**src/rtl/mdu_hilo.sv**
```systemverilog
// Iterative multiply/divide unit with architectural HI/LO registers.
// One radix-2 step per cycle; sign handled by magnitude in, correction out.
module mdu_hilo #(
   parameter int DATA_W = 32
) (
   input  logic              clk,
   input  logic              rst,
   input  logic              start,
   input  logic [1:0]        op,
   input  logic [DATA_W-1:0] rs_data,
   input  logic [DATA_W-1:0] rt_data,
   input  logic              hi_we,
   input  logic              lo_we,
   input  logic [DATA_W-1:0] mt_data,
   output logic              busy,
   output logic              done,
   output logic [DATA_W-1:0] hi,
   output logic [DATA_W-1:0] lo
);

   localparam logic [1:0] IDLE = 2'd0;
   localparam logic [1:0] CALC = 2'd1;
   localparam logic [1:0] FIX  = 2'd2;

   localparam int CW = $clog2(DATA_W + 1);
   localparam logic [CW-1:0] LAST = CW'(DATA_W - 1);

   logic [1:0]          state;
   logic [CW-1:0]       cnt;
   logic                is_div;
   logic                neg_q;
   logic                neg_r;
   logic                div0;
   logic [DATA_W-1:0]   b_mag;
   logic [DATA_W-1:0]   acc_hi;
   logic [DATA_W-1:0]   acc_lo;

   logic                sgn;
   logic                a_neg;
   logic                b_neg;
   logic [DATA_W-1:0]   a_mag_n;
   logic [DATA_W-1:0]   b_mag_n;
   logic [DATA_W-1:0]   addend;
   logic [DATA_W:0]     sum;
   logic [DATA_W:0]     shifted;
   logic [DATA_W:0]     diff;
   logic                qbit;
   logic [2*DATA_W-1:0] prod;
   logic [2*DATA_W-1:0] prod_neg;

   assign sgn     = ~op[0];
   assign a_neg   = sgn & rs_data[DATA_W-1];
   assign b_neg   = sgn & rt_data[DATA_W-1];
   assign a_mag_n = a_neg ? -rs_data : rs_data;
   assign b_mag_n = b_neg ? -rt_data : rt_data;

   // Multiply: add B into the upper half when the low bit is set, shift right.
   assign addend = acc_lo[0] ? b_mag : {DATA_W{1'b0}};
   assign sum    = {1'b0, acc_hi} + {1'b0, addend};

   // Divide: shift remainder left, keep the trial subtraction if non-negative.
   assign shifted = {acc_hi, acc_lo[DATA_W-1]};
   assign diff    = shifted - {1'b0, b_mag};
   assign qbit    = ~diff[DATA_W];

   assign prod     = {acc_hi, acc_lo};
   assign prod_neg = -prod;

   assign busy = (state != IDLE);

   always_ff @(posedge clk) begin
      if (rst) begin
         state  <= IDLE;
         cnt    <= '0;
         is_div <= 1'b0;
         neg_q  <= 1'b0;
         neg_r  <= 1'b0;
         div0   <= 1'b0;
         b_mag  <= '0;
         acc_hi <= '0;
         acc_lo <= '0;
         done   <= 1'b0;
         hi     <= '0;
         lo     <= '0;
      end else begin
         done <= 1'b0;
         unique case (state)
            IDLE: begin
               if (hi_we) hi <= mt_data;
               if (lo_we) lo <= mt_data;
               if (start) begin
                  state  <= CALC;
                  is_div <= op[1];
                  neg_q  <= a_neg ^ b_neg;
                  neg_r  <= a_neg;
                  div0   <= (rt_data == '0);
                  b_mag  <= b_mag_n;
                  acc_hi <= '0;
                  acc_lo <= a_mag_n;
                  cnt    <= '0;
               end
            end
            CALC: begin
               if (is_div) begin
                  acc_hi <= qbit ? diff[DATA_W-1:0]
                                 : shifted[DATA_W-1:0];
                  acc_lo <= {acc_lo[DATA_W-2:0], qbit};
               end else begin
                  acc_hi <= sum[DATA_W:1];
                  acc_lo <= {sum[0], acc_lo[DATA_W-1:1]};
               end
               cnt <= cnt + 1'b1;
               if (cnt == LAST) state <= FIX;
            end
            FIX: begin
               // Divide by zero leaves the dividend in the remainder path.
               if (is_div) begin
                  hi <= neg_r ? -acc_hi : acc_hi;
                  lo <= div0  ? {DATA_W{1'b1}}
                              : (neg_q ? -acc_lo : acc_lo);
               end else begin
                  {hi, lo} <= neg_q ? prod_neg : prod;
               end
               done  <= 1'b1;
               state <= IDLE;
            end
            default: state <= IDLE;
         endcase
      end
   end

endmodule

```
**config.mk**
```make
export PLATFORM = ihp-sg13g2
export DESIGN_NAME = mdu_hilo
export DESIGN_NICKNAME = d
export VERILOG_FILES = /design/src/rtl/mdu_hilo.sv
export SDC_FILE = /design/constraint.sdc
export NUM_CORES = 1
export LEC_CHECK = 0
export BUFFER_PORTS_ARGS = -buffer_cell sg13g2_buf_2
export CAP_MARGIN = 30
export CORE_MARGIN = 18
export CORE_UTILIZATION = 56
export DETAILED_ROUTE_END_ITERATION = 10
export PLACE_DENSITY_LB_ADDON = 0.2
export SLEW_MARGIN = 20
export SYNTH_ARGS = -nofsm -noshare
export SYNTH_HDL_FRONTEND = slang
export SYNTH_SLANG_ARGS = --single-unit
```
**constraint.sdc**
```tcl
create_clock -name clk -period 2.8 [get_ports clk]
set_clock_uncertainty 0.2 [all_clocks]
set_input_delay 0 -clock clk [delete_from_list [all_inputs] [get_ports clk]]
set_output_delay 0 -clock clk [all_outputs]
set_load 0.02 [all_outputs]
```
==> summary.md, run 1 <==
| Metric | Value |
|---|---|
| Status | finished, violations left |
| Failing checks | fanout limit, setup timing |
| Data required, critical path | around 2.8 ns |
| DR vias/cell | between 6 and 7 |
| Initial DRC Count | ~1,400 |
| Worst vdd ir | approximately 8 mV |
| Clock tree from TritonCTS | built |
| Chip height | about 260 um |
| Largest net degree at the start of global routing | 17 |
| Crit path kind | reg2reg |
| Via Count | between 15,000 and 20,000 |
| Internal power | a little under 6 mW |
| Residual DRC | 0 |
| Fmax | between 300 and 400 MHz |
| Core area | about 50,000 um2 |
| Post-Route Setup TNS | -1.64 ns |
| RePlAce Congestion | about 0.57 |
| Final count of hold timing violations | 0 |
| Wire per inst | about 27 um |
| Die footprint | about 68,000 um2 |
| Sequential power share | 0.469 |
| Initial antenna violation count | 0 |
| Psw | between 1.5 and 2 mW |
| Max-fanout violation count | 1 |
| Setup crit end kind | flip-flop |
| Worst slew margin | 0.740 |
| Sw Ratio | 0.237 |
| FF+latch count, synth | between 150 and 200 |
| Antenna cells | 0 |
| Share of cells above drive strength 1 | 0.112 |
| Clock power frac | 0.338 |
| Min Tclk post-route | 2.92 ns |
| Netlist cell types | 35 |
| Syn Inst Count | between 2,000 and 2,500 |
| First-pass GRT wire length | about 120,000 um |
| Post-DP HPWL | about 59,000 um |
| Vias in the first global route | 16,927 |
| CTS H-tree lvls | 5 |
| Clk root buf | buf_8 |
| Die X-Extent | 260 um |
| Row count | 59 |
| CTS Sinks | 173 |
| Synth area leaders | dfrbpq_1 (30%), xnor2_1 (8.7%), o21ai_1 (7.9%), nor2_1 (6.6%), buf_1 (5.9%) |
| Pleak | about 1100 nW |
| Avg Cell Area, Syn | approximately 13 um2 |
| Clk slew on worst S/H paths | ~0.030 ns |
| Fin nets | between 2,000 and 3,000 |
| Clock Path Buffers | 3 |
| Hold crit path type | in2reg |
| Mapped cell area | 28,200 um2 |
| CP startpoint kind | flip-flop |
| Total track usage | 0.145 |
| Largest area contributor in the netlist | dfrbpq_1 |
| DRT antenna net count | 0 |
| Final slew viol count | 0 |
| Ys Warns | 1 |
| Final worst slack | -0.118 ns |
| GRT overflow | 0 |
| Drt first pass iters | 5 |
| Logic gate share of total power | 0.193 |
| Routed wire length | between 70,000 and 80,000 um |
| Synth top area share | 0.301 |
| N_taps | 0 |
| WHS | between 0.03 and 0.04 ns |
| Worst skew pair latency | approximately 0.38 ns |
| IO Port Bufs | ~170 |
| Area delta synth->final | 28.2% |
| Final setup fails | 30 |
| Worst slew pin tran | approximately 0.65 ns |
| Num ports | about 170 |
| Crit path DAT | ~3.0 ns |
| Fin crit share | 1.04 |
| Seq/Total Area, Yosys | 0.301 |
| Crit Path Max Fanout | 6 |
| Pwr dens | ~220 nW/um2 |
| RSZ-0062 raised after global routing | yes |
| Max-cap violations | 0 |
| Initial Util | 0.565 |
| Num CTS Buffers | roughly 50 |
-- cells in the final DEF, fill, tap and decap left out, types with 11 or more instances in the layout --
| master | synthesis | layout |
|---|---|---|
| buf_2 | 22 | 196 |
| buf_1 | 229 | 330 |
| or2_1 | 21 | 21 |
| buf_16 | 0 | 18 |
| and2_1 | 25 | 23 |
| a22oi_1 | 64 | 64 |
| xnor2_1 | 169 | 169 |
| nor3_1 | 86 | 84 |
| mux2_1 | 47 | 47 |
| a21oi_2 | 5 | 22 |
| nand2b_1 | 71 | 70 |
| tiehi | 1 | 173 |
| xor2_1 | 67 | 67 |
| nand2_1 | 210 | 208 |
| nor4_2 | 8 | 11 |
| nor4_1 | 14 | 11 |
| a21oi_1 | 176 | 159 |
| a21o_1 | 24 | 23 |
| dlygate4sd3_1 | 0 | 167 |
| inv_1 | 78 | 91 |
| nand3_1 | 49 | 49 |
| buf_8 | 9 | 47 |
| o21ai_1 | 247 | 247 |
| dfrbpq_1 | 173 | 165 |
| or3_1 | 12 | 12 |
| a221oi_1 | 54 | 54 |
| nor2b_1 | 28 | 28 |
| nor2_1 | 257 | 255 |
-- through the flow --
| step | utilization | instances | setup WS [ns] | cell area, um2 | total power, mW |
|---|---|---|---|---|---|
| 2_1_floorplan | - | 2380 | -0.142 | 29500 | 4.51 |
| 3_3_place_gp | 0.625 | 2604 | -0.0831 | 31200 | 4.87 |
| 3_5_place_dp | 0.625 | 2604 | -0.0850 | 31200 | 4.90 |
| 4_1_cts | 0.713 | 2839 | -0.0109 | 35600 | 7.69 |
| 5_1_grt | 0.724 | 2870 | -0.234 | 36100 | 8.03 |
| 6_report | 0.724 | 2870 | -0.118 | 36100 | 7.79 |
-- cells in the mapped netlist (all sizes together) --
cell type,n
a21o,24
a21oi,181
a221oi,54
a22oi,64
and2,25
and3,8
buf,283
dfrbpq,173
inv,79
mux2,47
nand2,211
nand2b,71
nand3,49
nand3b,6
nand4,9
nor2,257
nor2b,31
nor3,88
nor4,22
o21ai,247
or2,21
or3,12
or4,9
tiehi,1
xnor2,169
xor2,67
-- logic make-up (layout without fill, tap and decap cells) --
logic type | Yosys count | after routing | share of synthesized area
DFF | 173 | 173 | 0.301
and+or+nand+nor | 819 | 819 | 0.245
AOI/OAI and AO/OA | 570 | 570 | 0.202
muxes | 47 | 47 | 0.0303
other | 1 | 173 | 0.000257
xor gates and xnor gates | 236 | 236 | 0.122
buffers and inverters | 362 | 852 | 0.101
-- path summary, 6_finish.rpt --
kind         cells after the start  startpoint  slack (ns)    endpoint
min                              6  rt_data[3]        0.04    b_mag[4]
min reg2reg                      1      cnt[5]        0.11    state[1]
max                             20    b_mag[8]       -0.12  acc_hi[11]
max reg2reg                     20    b_mag[8]       -0.12  acc_hi[11]
-- per-layer routing --
layer,GRT usage,routed length (um)
Metal2,0.349,37300
Metal3,0.240,35700
Metal4,0.00374,4760
Metal5,0,21
-- worst max-delay path, cell delays in order (launching register included) --
cell and delay (ns):
dfrbpq_2 0.19, buf_1 0.08, nor2b_1 0.15, nor2_1 0.07, a221oi_1 0.17, buf_2 0.13
buf_1 0.09, nor2b_1 0.05, a221oi_1 0.12, buf_2 0.13, a21oi_2 0.08, a221oi_1 0.20
or4_1 0.15, a221oi_1 0.10, a221oi_1 0.17, or3_1 0.21, buf_8 0.11, buf_1 0.10
a22oi_1 0.11, xnor2_1 0.11, o21ai_1 0.08
-- flip-flops by register name, summed over array words and instances (netlist names) --
signal,flops
acc_hi,32
acc_lo,32
b_mag,32
hi,32
lo,32
cnt,6
state,2
div0,1
done,1
is_div,1
neg_q,1
neg_r,1
-- power by group through the flow --
stage	sequential (mW)	clock, mW	combinational (mW)
after floorplan	3.63	0	0.879
after global routing	3.67	2.74	1.62
after CTS	3.65	2.62	1.42
after detailed placement	3.68	0	1.23
final	3.66	2.63	1.50
after global placement	3.67	0	1.20
-- final cells by class --
class	instances	area, um2
multi-input combinational	1672	17000
inverter	79	432
timing repair buffer	711	7350
sequential	173	8490
clock buffer	49	1500
fill	2406	13700
clock inverter	13	70.8
tie	173	1260
-- what timing repair did --
action / 4_1_cts / 5_1_grt
endpoints found under the hold margin: 152 / 0
hold buffers: 167 / 0
gates resized for setup: 6 / 67
setup buffers: 6 / 32
setup endpoints to repair: 48 / 77
pin swaps: 11 / 55
(Power assumes the default switching activity.)
==> run 2: changes to the inputs <==
- CORE_MARGIN: 18 -> 20
==> run 2 against run 1 <==
The flow still finishes with violations (fanout limit, setup timing). Critical path depth is 3 lower. Clock power hardly changed. First-iteration DRC count is 14% lower. Hold slack better by 0.0037 ns. Utilization is 0.11 points lower. Worst setup slack better by 0.033 ns. Wire length is 0.15% lower. Combinational power is 3% lower. Register-to-register slack better by 0.03 ns. Sequential power hardly changed. Global-route usage is 0.32 points lower. Non-clock buffer count is 40 lower. Critical path type unchanged.
==> summary.md, run 2 (synthesized netlist as in run 1, its figures left out) <==
| Metric | Value |
|---|---|
| DR vias/cell | roughly 6.1 |
| CP startpoint kind | flip-flop |
| Num CTS Buffers | a little under 50 |
| Post-DP HPWL | slightly above 60,000 um |
| IO Port Bufs | roughly 170 |
| Post-Place Cells | about 2,600 |
| Fin nets | approximately 2,900 |
| Worst slew margin | 0.768 |
| Fin crit share | 1.03 |
| Largest net degree at the start of global routing | 17 |
| Vias in the first global route | roughly 17,000 |
| Crit-path slowest cell | or3_2 |
| Most frequent cells in the layout | buf_1 (300), nor2_1 (256), o21ai_1 (247) |
| Total track usage | 0.142 |
| CP top delay family | compound AO/OA/AOI/OAI gates |
| Clock Path Buffers | 3 |
| Critical path, cell by cell | xor2_1 -> nor4_1 -> buf_2 -> nand4_1 -> a21oi_1 -> a221oi_1 -> buf_2 -> a21oi_2 -> a221oi_1 -> or4_1 -> a221oi_1 -> a221oi_1 -> or3_2 -> buf_4 -> a21oi_2 -> xnor2_1 -> o21ai_1 |
| Final worst slack | -0.0859 ns |
| Crit Path Max Fanout | 6 |
| Row count | 58 |
| Metal3 wire length | 36,600 um |
| Die X-Extent | approximately 260 um |
| R2R cell count | 17 |
| Instance count on the critical path | 17 |
| Chip height | roughly 260 um |
| WP buf/inv | 3 |
| Antenna cells | 0 |
| Core area | 49,100 um2 |
| WHS | about 0.04 ns |
| DRT antenna net count | 0 |
| Hold crit path type | in2reg |
| N_taps | 0 |
| Residual DRC | 0 |
| Initial DRC Count | 1,227 |
| Pleak | 1090 nW |
| RePlAce Congestion | around 0.55 |
| Routed wire length | around 78,000 um |
| Metal4 routed WL | approximately 4700 um |
| Pwr dens | 217 nW/um2 |
| Most used cell, CP | a221oi_1 |
| Post-Route Setup TNS | -1.65 ns |
| Data required, critical path | 2.84 ns |
| GRT overflow | 0 |
| Worst slew pin tran | slightly below 0.6 ns |
| Final slew viol count | 0 |
| Max-cap violations | 0 |
| Drt first pass iters | 5 |
| Wire length on Metal2 | roughly 36,000 um |
| Status | finished, violations left |
| RSZ-0062 raised after global routing | yes |
| Top Layer Used | Metal5 |
| Clk slew on worst S/H paths | ~0.03 ns |
| Setup crit end kind | flip-flop |
| CTS H-tree lvls | 5 |
| First-pass GRT wire length | between 100,000 and 150,000 um |
| Initial Util | 0.574 |
| Fmax | about 350 MHz |
| Crit path kind | reg2reg |
| Clock tree from TritonCTS | built |
| Area delta synth->final | 26.1% |
| Initial antenna violation count | 0 |
| Most common cell after layout, fill and taps aside | buf_1 |
| Failing checks | fanout limit, setup timing |
| CP max stage delay | around 0.3 ns |
| Min Tclk post-route | 2.89 ns |
| Clk root buf | buf_8 |
| CTS Sinks | about 170 |
| Worst skew pair latency | between 0.3 and 0.4 ns |
| Max-fanout violation count | 1 |
| Share of cells above drive strength 1 | 0.118 |
| Num ports | approximately 170 |
| Die footprint | 69,900 um2 |
| Final non-filler cell total | roughly 2,800 |
| Final setup fails | 31 |
| Wire per inst | approximately 27 um |
| Worst vdd ir | 9.21 mV |
| Via Count | approximately 17,000 |
| Final count of hold timing violations | 0 |
| Crit path DAT | approximately 2.9 ns |
| Hold Path Stages | 5 |
-- run 2: cell types whose count changed in the layout (fill, tap and decap cells not counted), moves of 2 or more --
cell / change
buf_1: -30
dlygate4sd3_1: -24
buf_2: +15
buf_4: +6
buf_8: -5
nor3_1: -3
nor3_2: +3
buf_16: -2
dfrbpq_1: +2
dfrbpq_2: -2
-- run 2: layer usage --
metal / vias up / GRT usage
Metal5: - / 0
Metal4: 13 / 0.00696
Metal3: 755 / 0.240
Metal2: 7951 / 0.332
Metal1: 8586 / -
-- run 2: final cells by class --
class                   count  area (um2)
multi-input cells        1672       17000
fillers                  2328       13600
flip-flops and latches    173        8490
repair buffers            671        6760
clock buffers              49        1500
tie cells                 173        1260
inverters                  79         432
clock inverters            13        70.8
-- run 2: worst paths after layout --
path | startpoint | end | slack (ns)
hold / removal | rt_data[30] | div0 | 0.04
hold reg to reg | cnt[5] | state[1] | 0.11
setup reg to reg | b_mag[15] | acc_hi[25] | -0.09
setup / recovery | b_mag[15] | acc_hi[25] | -0.09
-- run 2: worst register-to-register path, delay by kind of cell (launching register included) --
family	cells	stage delay [ns]
buf+inv	3	0.38
compound gates	8	0.93
flops	1	0.19
xor+xnor	2	0.20
simple gates	4	0.82
-- run 2: timing repair --
item,CTS,global route
hold buffers,150,0
pin swaps,8,60
endpoints found under the hold margin,135,0
setup buffers,5,26
gates resized for setup,10,63
setup endpoints to repair,34,63
-- run 2: where the power goes --
part | switching, mW | internal, mW
clock network | 0.898 | 1.71
logic | 0.804 | 0.645
registers | 0.113 | 3.54
-- run 2: metrics by stage --
stage               setup slack (ns)  area [um2]  utilization  power (mW)
finish                       -0.0859       35500        0.723        7.71
global route                  -0.287       35500        0.723        7.95
CTS                          0.00466       35200        0.716        7.65
detailed placement            -0.162       31100        0.633        4.90
global placement             -0.0291       31100        0.633        4.87
floorplan                     -0.142       29500            -        4.51
==> run 3: changes to the inputs <==
- SKIP_LAST_GASP: unset -> 1
==> run 3 against run 2 <==
Critical endpoint unchanged. The flow still finishes with violations (fanout limit, setup timing). Highest routed layer unchanged. Non-clock buffer count grew 1. Largest power group unchanged. First-iteration DRC count shrank 1.5%. Final cell count is essentially flat. Hold slack gained 0.00052 ns. Clock power is essentially flat. Sequential cell count is the same.
==> summary.md, run 3 (synthesized netlist as in run 1, its figures left out) <==
| Metric | Value |
|---|---|
| Worst skew pair latency | 0.38 ns |
| Pwr dens | 217 nW/um2 |
| First-pass GRT wire length | approximately 120,000 um |
| Die footprint | about 70,000 um2 |
| Hold crit path type | in2reg |
| Most common cell after layout, fill and taps aside | buf_1 |
| Initial Util | 0.574 |
| Wire per inst | around 27 um |
| Clk slew on worst S/H paths | around 0.030 ns |
| Status | finished, violations left |
| Core area | 49,100 um2 |
| Final count of hold timing violations | 0 |
| N_taps | 0 |
| Routed wire length | roughly 78,000 um |
| CTS H-tree lvls | 5 |
| Data required, critical path | roughly 2.8 ns |
| Share of cells above drive strength 1 | 0.117 |
| Fin nets | just under 3,000 |
| Final worst slack | -0.0510 ns |
| RSZ-0062 raised after global routing | yes |
| Chip height | about 260 um |
| DR vias/cell | roughly 6 |
| Clock tree from TritonCTS | built |
| Crit path kind | reg2reg |
| Fin crit share | 1.02 |
| Fillers | around 2,300 |
| Util after Layout | 0.723 |
| IO Port Bufs | ~170 |
| Setup crit end kind | flip-flop |
| Critical path, cell by cell | nor2b_1 -> nor4_1 -> buf_2 -> nand4_1 -> a21oi_1 -> a221oi_1 -> buf_2 -> a21oi_2 -> a221oi_1 -> or4_1 -> a221oi_1 -> a221oi_1 -> o21ai_1 -> buf_4 -> buf_2 -> a21oi_2 -> xnor2_1 -> o21ai_1 |
| Crit Path Max Fanout | 6 |
| Hold Path Stages | 5 |
| Fmax | 351 MHz |
| Num ports | between 150 and 200 |
| Num CTS Buffers | 49 |
| R2R cell count | 18 |
| Worst slew pin tran | around 0.62 ns |
| Metal3 wire length | 36,500 um |
| WP buf/inv | 4 |
| Max-fanout violation count | 1 |
| CP top delay family | compound AO/OA/AOI/OAI gates |
| Min Tclk post-route | approximately 2.9 ns |
| Via Count | roughly 17,000 |
| Antenna cells | 0 |
| Worst slew margin | 0.755 |
| Most used cell, CP | a221oi_1 |
| Clock Path Buffers | 3 |
| Pleak | about 1100 nW |
| Residual DRC | 0 |
| Metal4 routed WL | ~4600 um |
| CP max stage delay | between 0.2 and 0.3 ns |
| DRT antenna net count | 0 |
| CP startpoint kind | flip-flop |
| Final slew viol count | 0 |
| Worst vdd ir | about 9 mV |
| CTS Sinks | ~170 |
| Row count | 58 |
| Vias in the first global route | 16,885 |
| Initial antenna violation count | 0 |
| Final setup fails | 23 |
| Clk root buf | buf_8 |
| Top Layer Used | Metal5 |
| WHS | 0.0407 ns |
| Area delta synth->final | 26.1% |
| Post-DP HPWL | about 60,000 um |
| Initial DRC Count | roughly 1,200 |
| Crit-path slowest cell | or4_1 |
| Instance count on the critical path | 18 |
| Die X-Extent | 264 um |
| Total track usage | 0.142 |
| Largest net degree at the start of global routing | 17 |
| Max-cap violations | 0 |
| Drt first pass iters | 5 |
| Most frequent cells in the layout | buf_1 (302), nor2_1 (256), o21ai_1 (247) |
| RePlAce Congestion | roughly 0.55 |
| Crit path DAT | 2.89 ns |
| Failing checks | fanout limit, setup timing |
| Wire length on Metal2 | ~36,000 um |
| GRT overflow | 0 |
run 3: what timing repair did:
action / 4_1_cts / 5_1_grt
gates cloned: 0 / 0
hold buffers: 150 / 0
endpoints found under the setup margin: 34 / 63
pin swaps: 8 / 61
setup buffers: 5 / 27
resized for setup: 6 / 65
hold endpoints to repair: 135 / 0
run 3: area by class of cell:
class / instances / area, um2 / share of cell area
Clock buffer: 49 / 1500 / 0.0423
Clock inverter: 13 / 70.8 / 0.00199
Inverter: 79 / 432 / 0.0121
Multi-Input combinational cell: 1672 / 17000 / 0.479
Sequential cell: 173 / 8480 / 0.239
Tie cell: 173 / 1260 / 0.0353
Timing Repair Buffer: 672 / 6760 / 0.190
run 3: path summary, 6_finish.rpt:
path | slack (ns) | start | end
setup / recovery | -0.05 | acc_hi[13] | acc_hi[25]
hold / removal | 0.04 | rt_data[30] | div0
setup reg to reg | -0.05 | acc_hi[13] | acc_hi[25]
hold reg to reg | 0.11 | cnt[5] | state[1]
run 3: metrics by stage:
stage,power (mW),TNS (ns),area (um2),setup WS [ns],instances
after global routing,7.95,-6.73,35500,-0.227,2831
after CTS,7.65,-0.0622,35200,-0.0451,2812
after global placement,4.87,-0.176,31100,-0.0291,2595
after detailed placement,4.90,-3.52,31100,-0.162,2595
after floorplan,4.51,-0.630,29500,-0.142,2380
final,7.71,-0.491,35500,-0.0510,2831
run 3: power breakdown:
group	total [mW]	switching, mW	internal, mW
registers	3.65	0.113	3.54
clock network	2.61	0.894	1.71
logic	1.45	0.804	0.645
total	7.71	1.81	5.89
run 3: metal layers:
metal,global-route usage,up-vias
Metal5,0,-
Metal4,0.00721,20
Metal3,0.240,782
Metal2,0.331,7958
Metal1,-,8589
run 3: worst min-delay path: stages:
cell and delay (ns):
dlygate4sd3_1 0.34, buf_2 0.08, nor3_2 0.04, a22oi_1 0.07
nor2_1 0.04
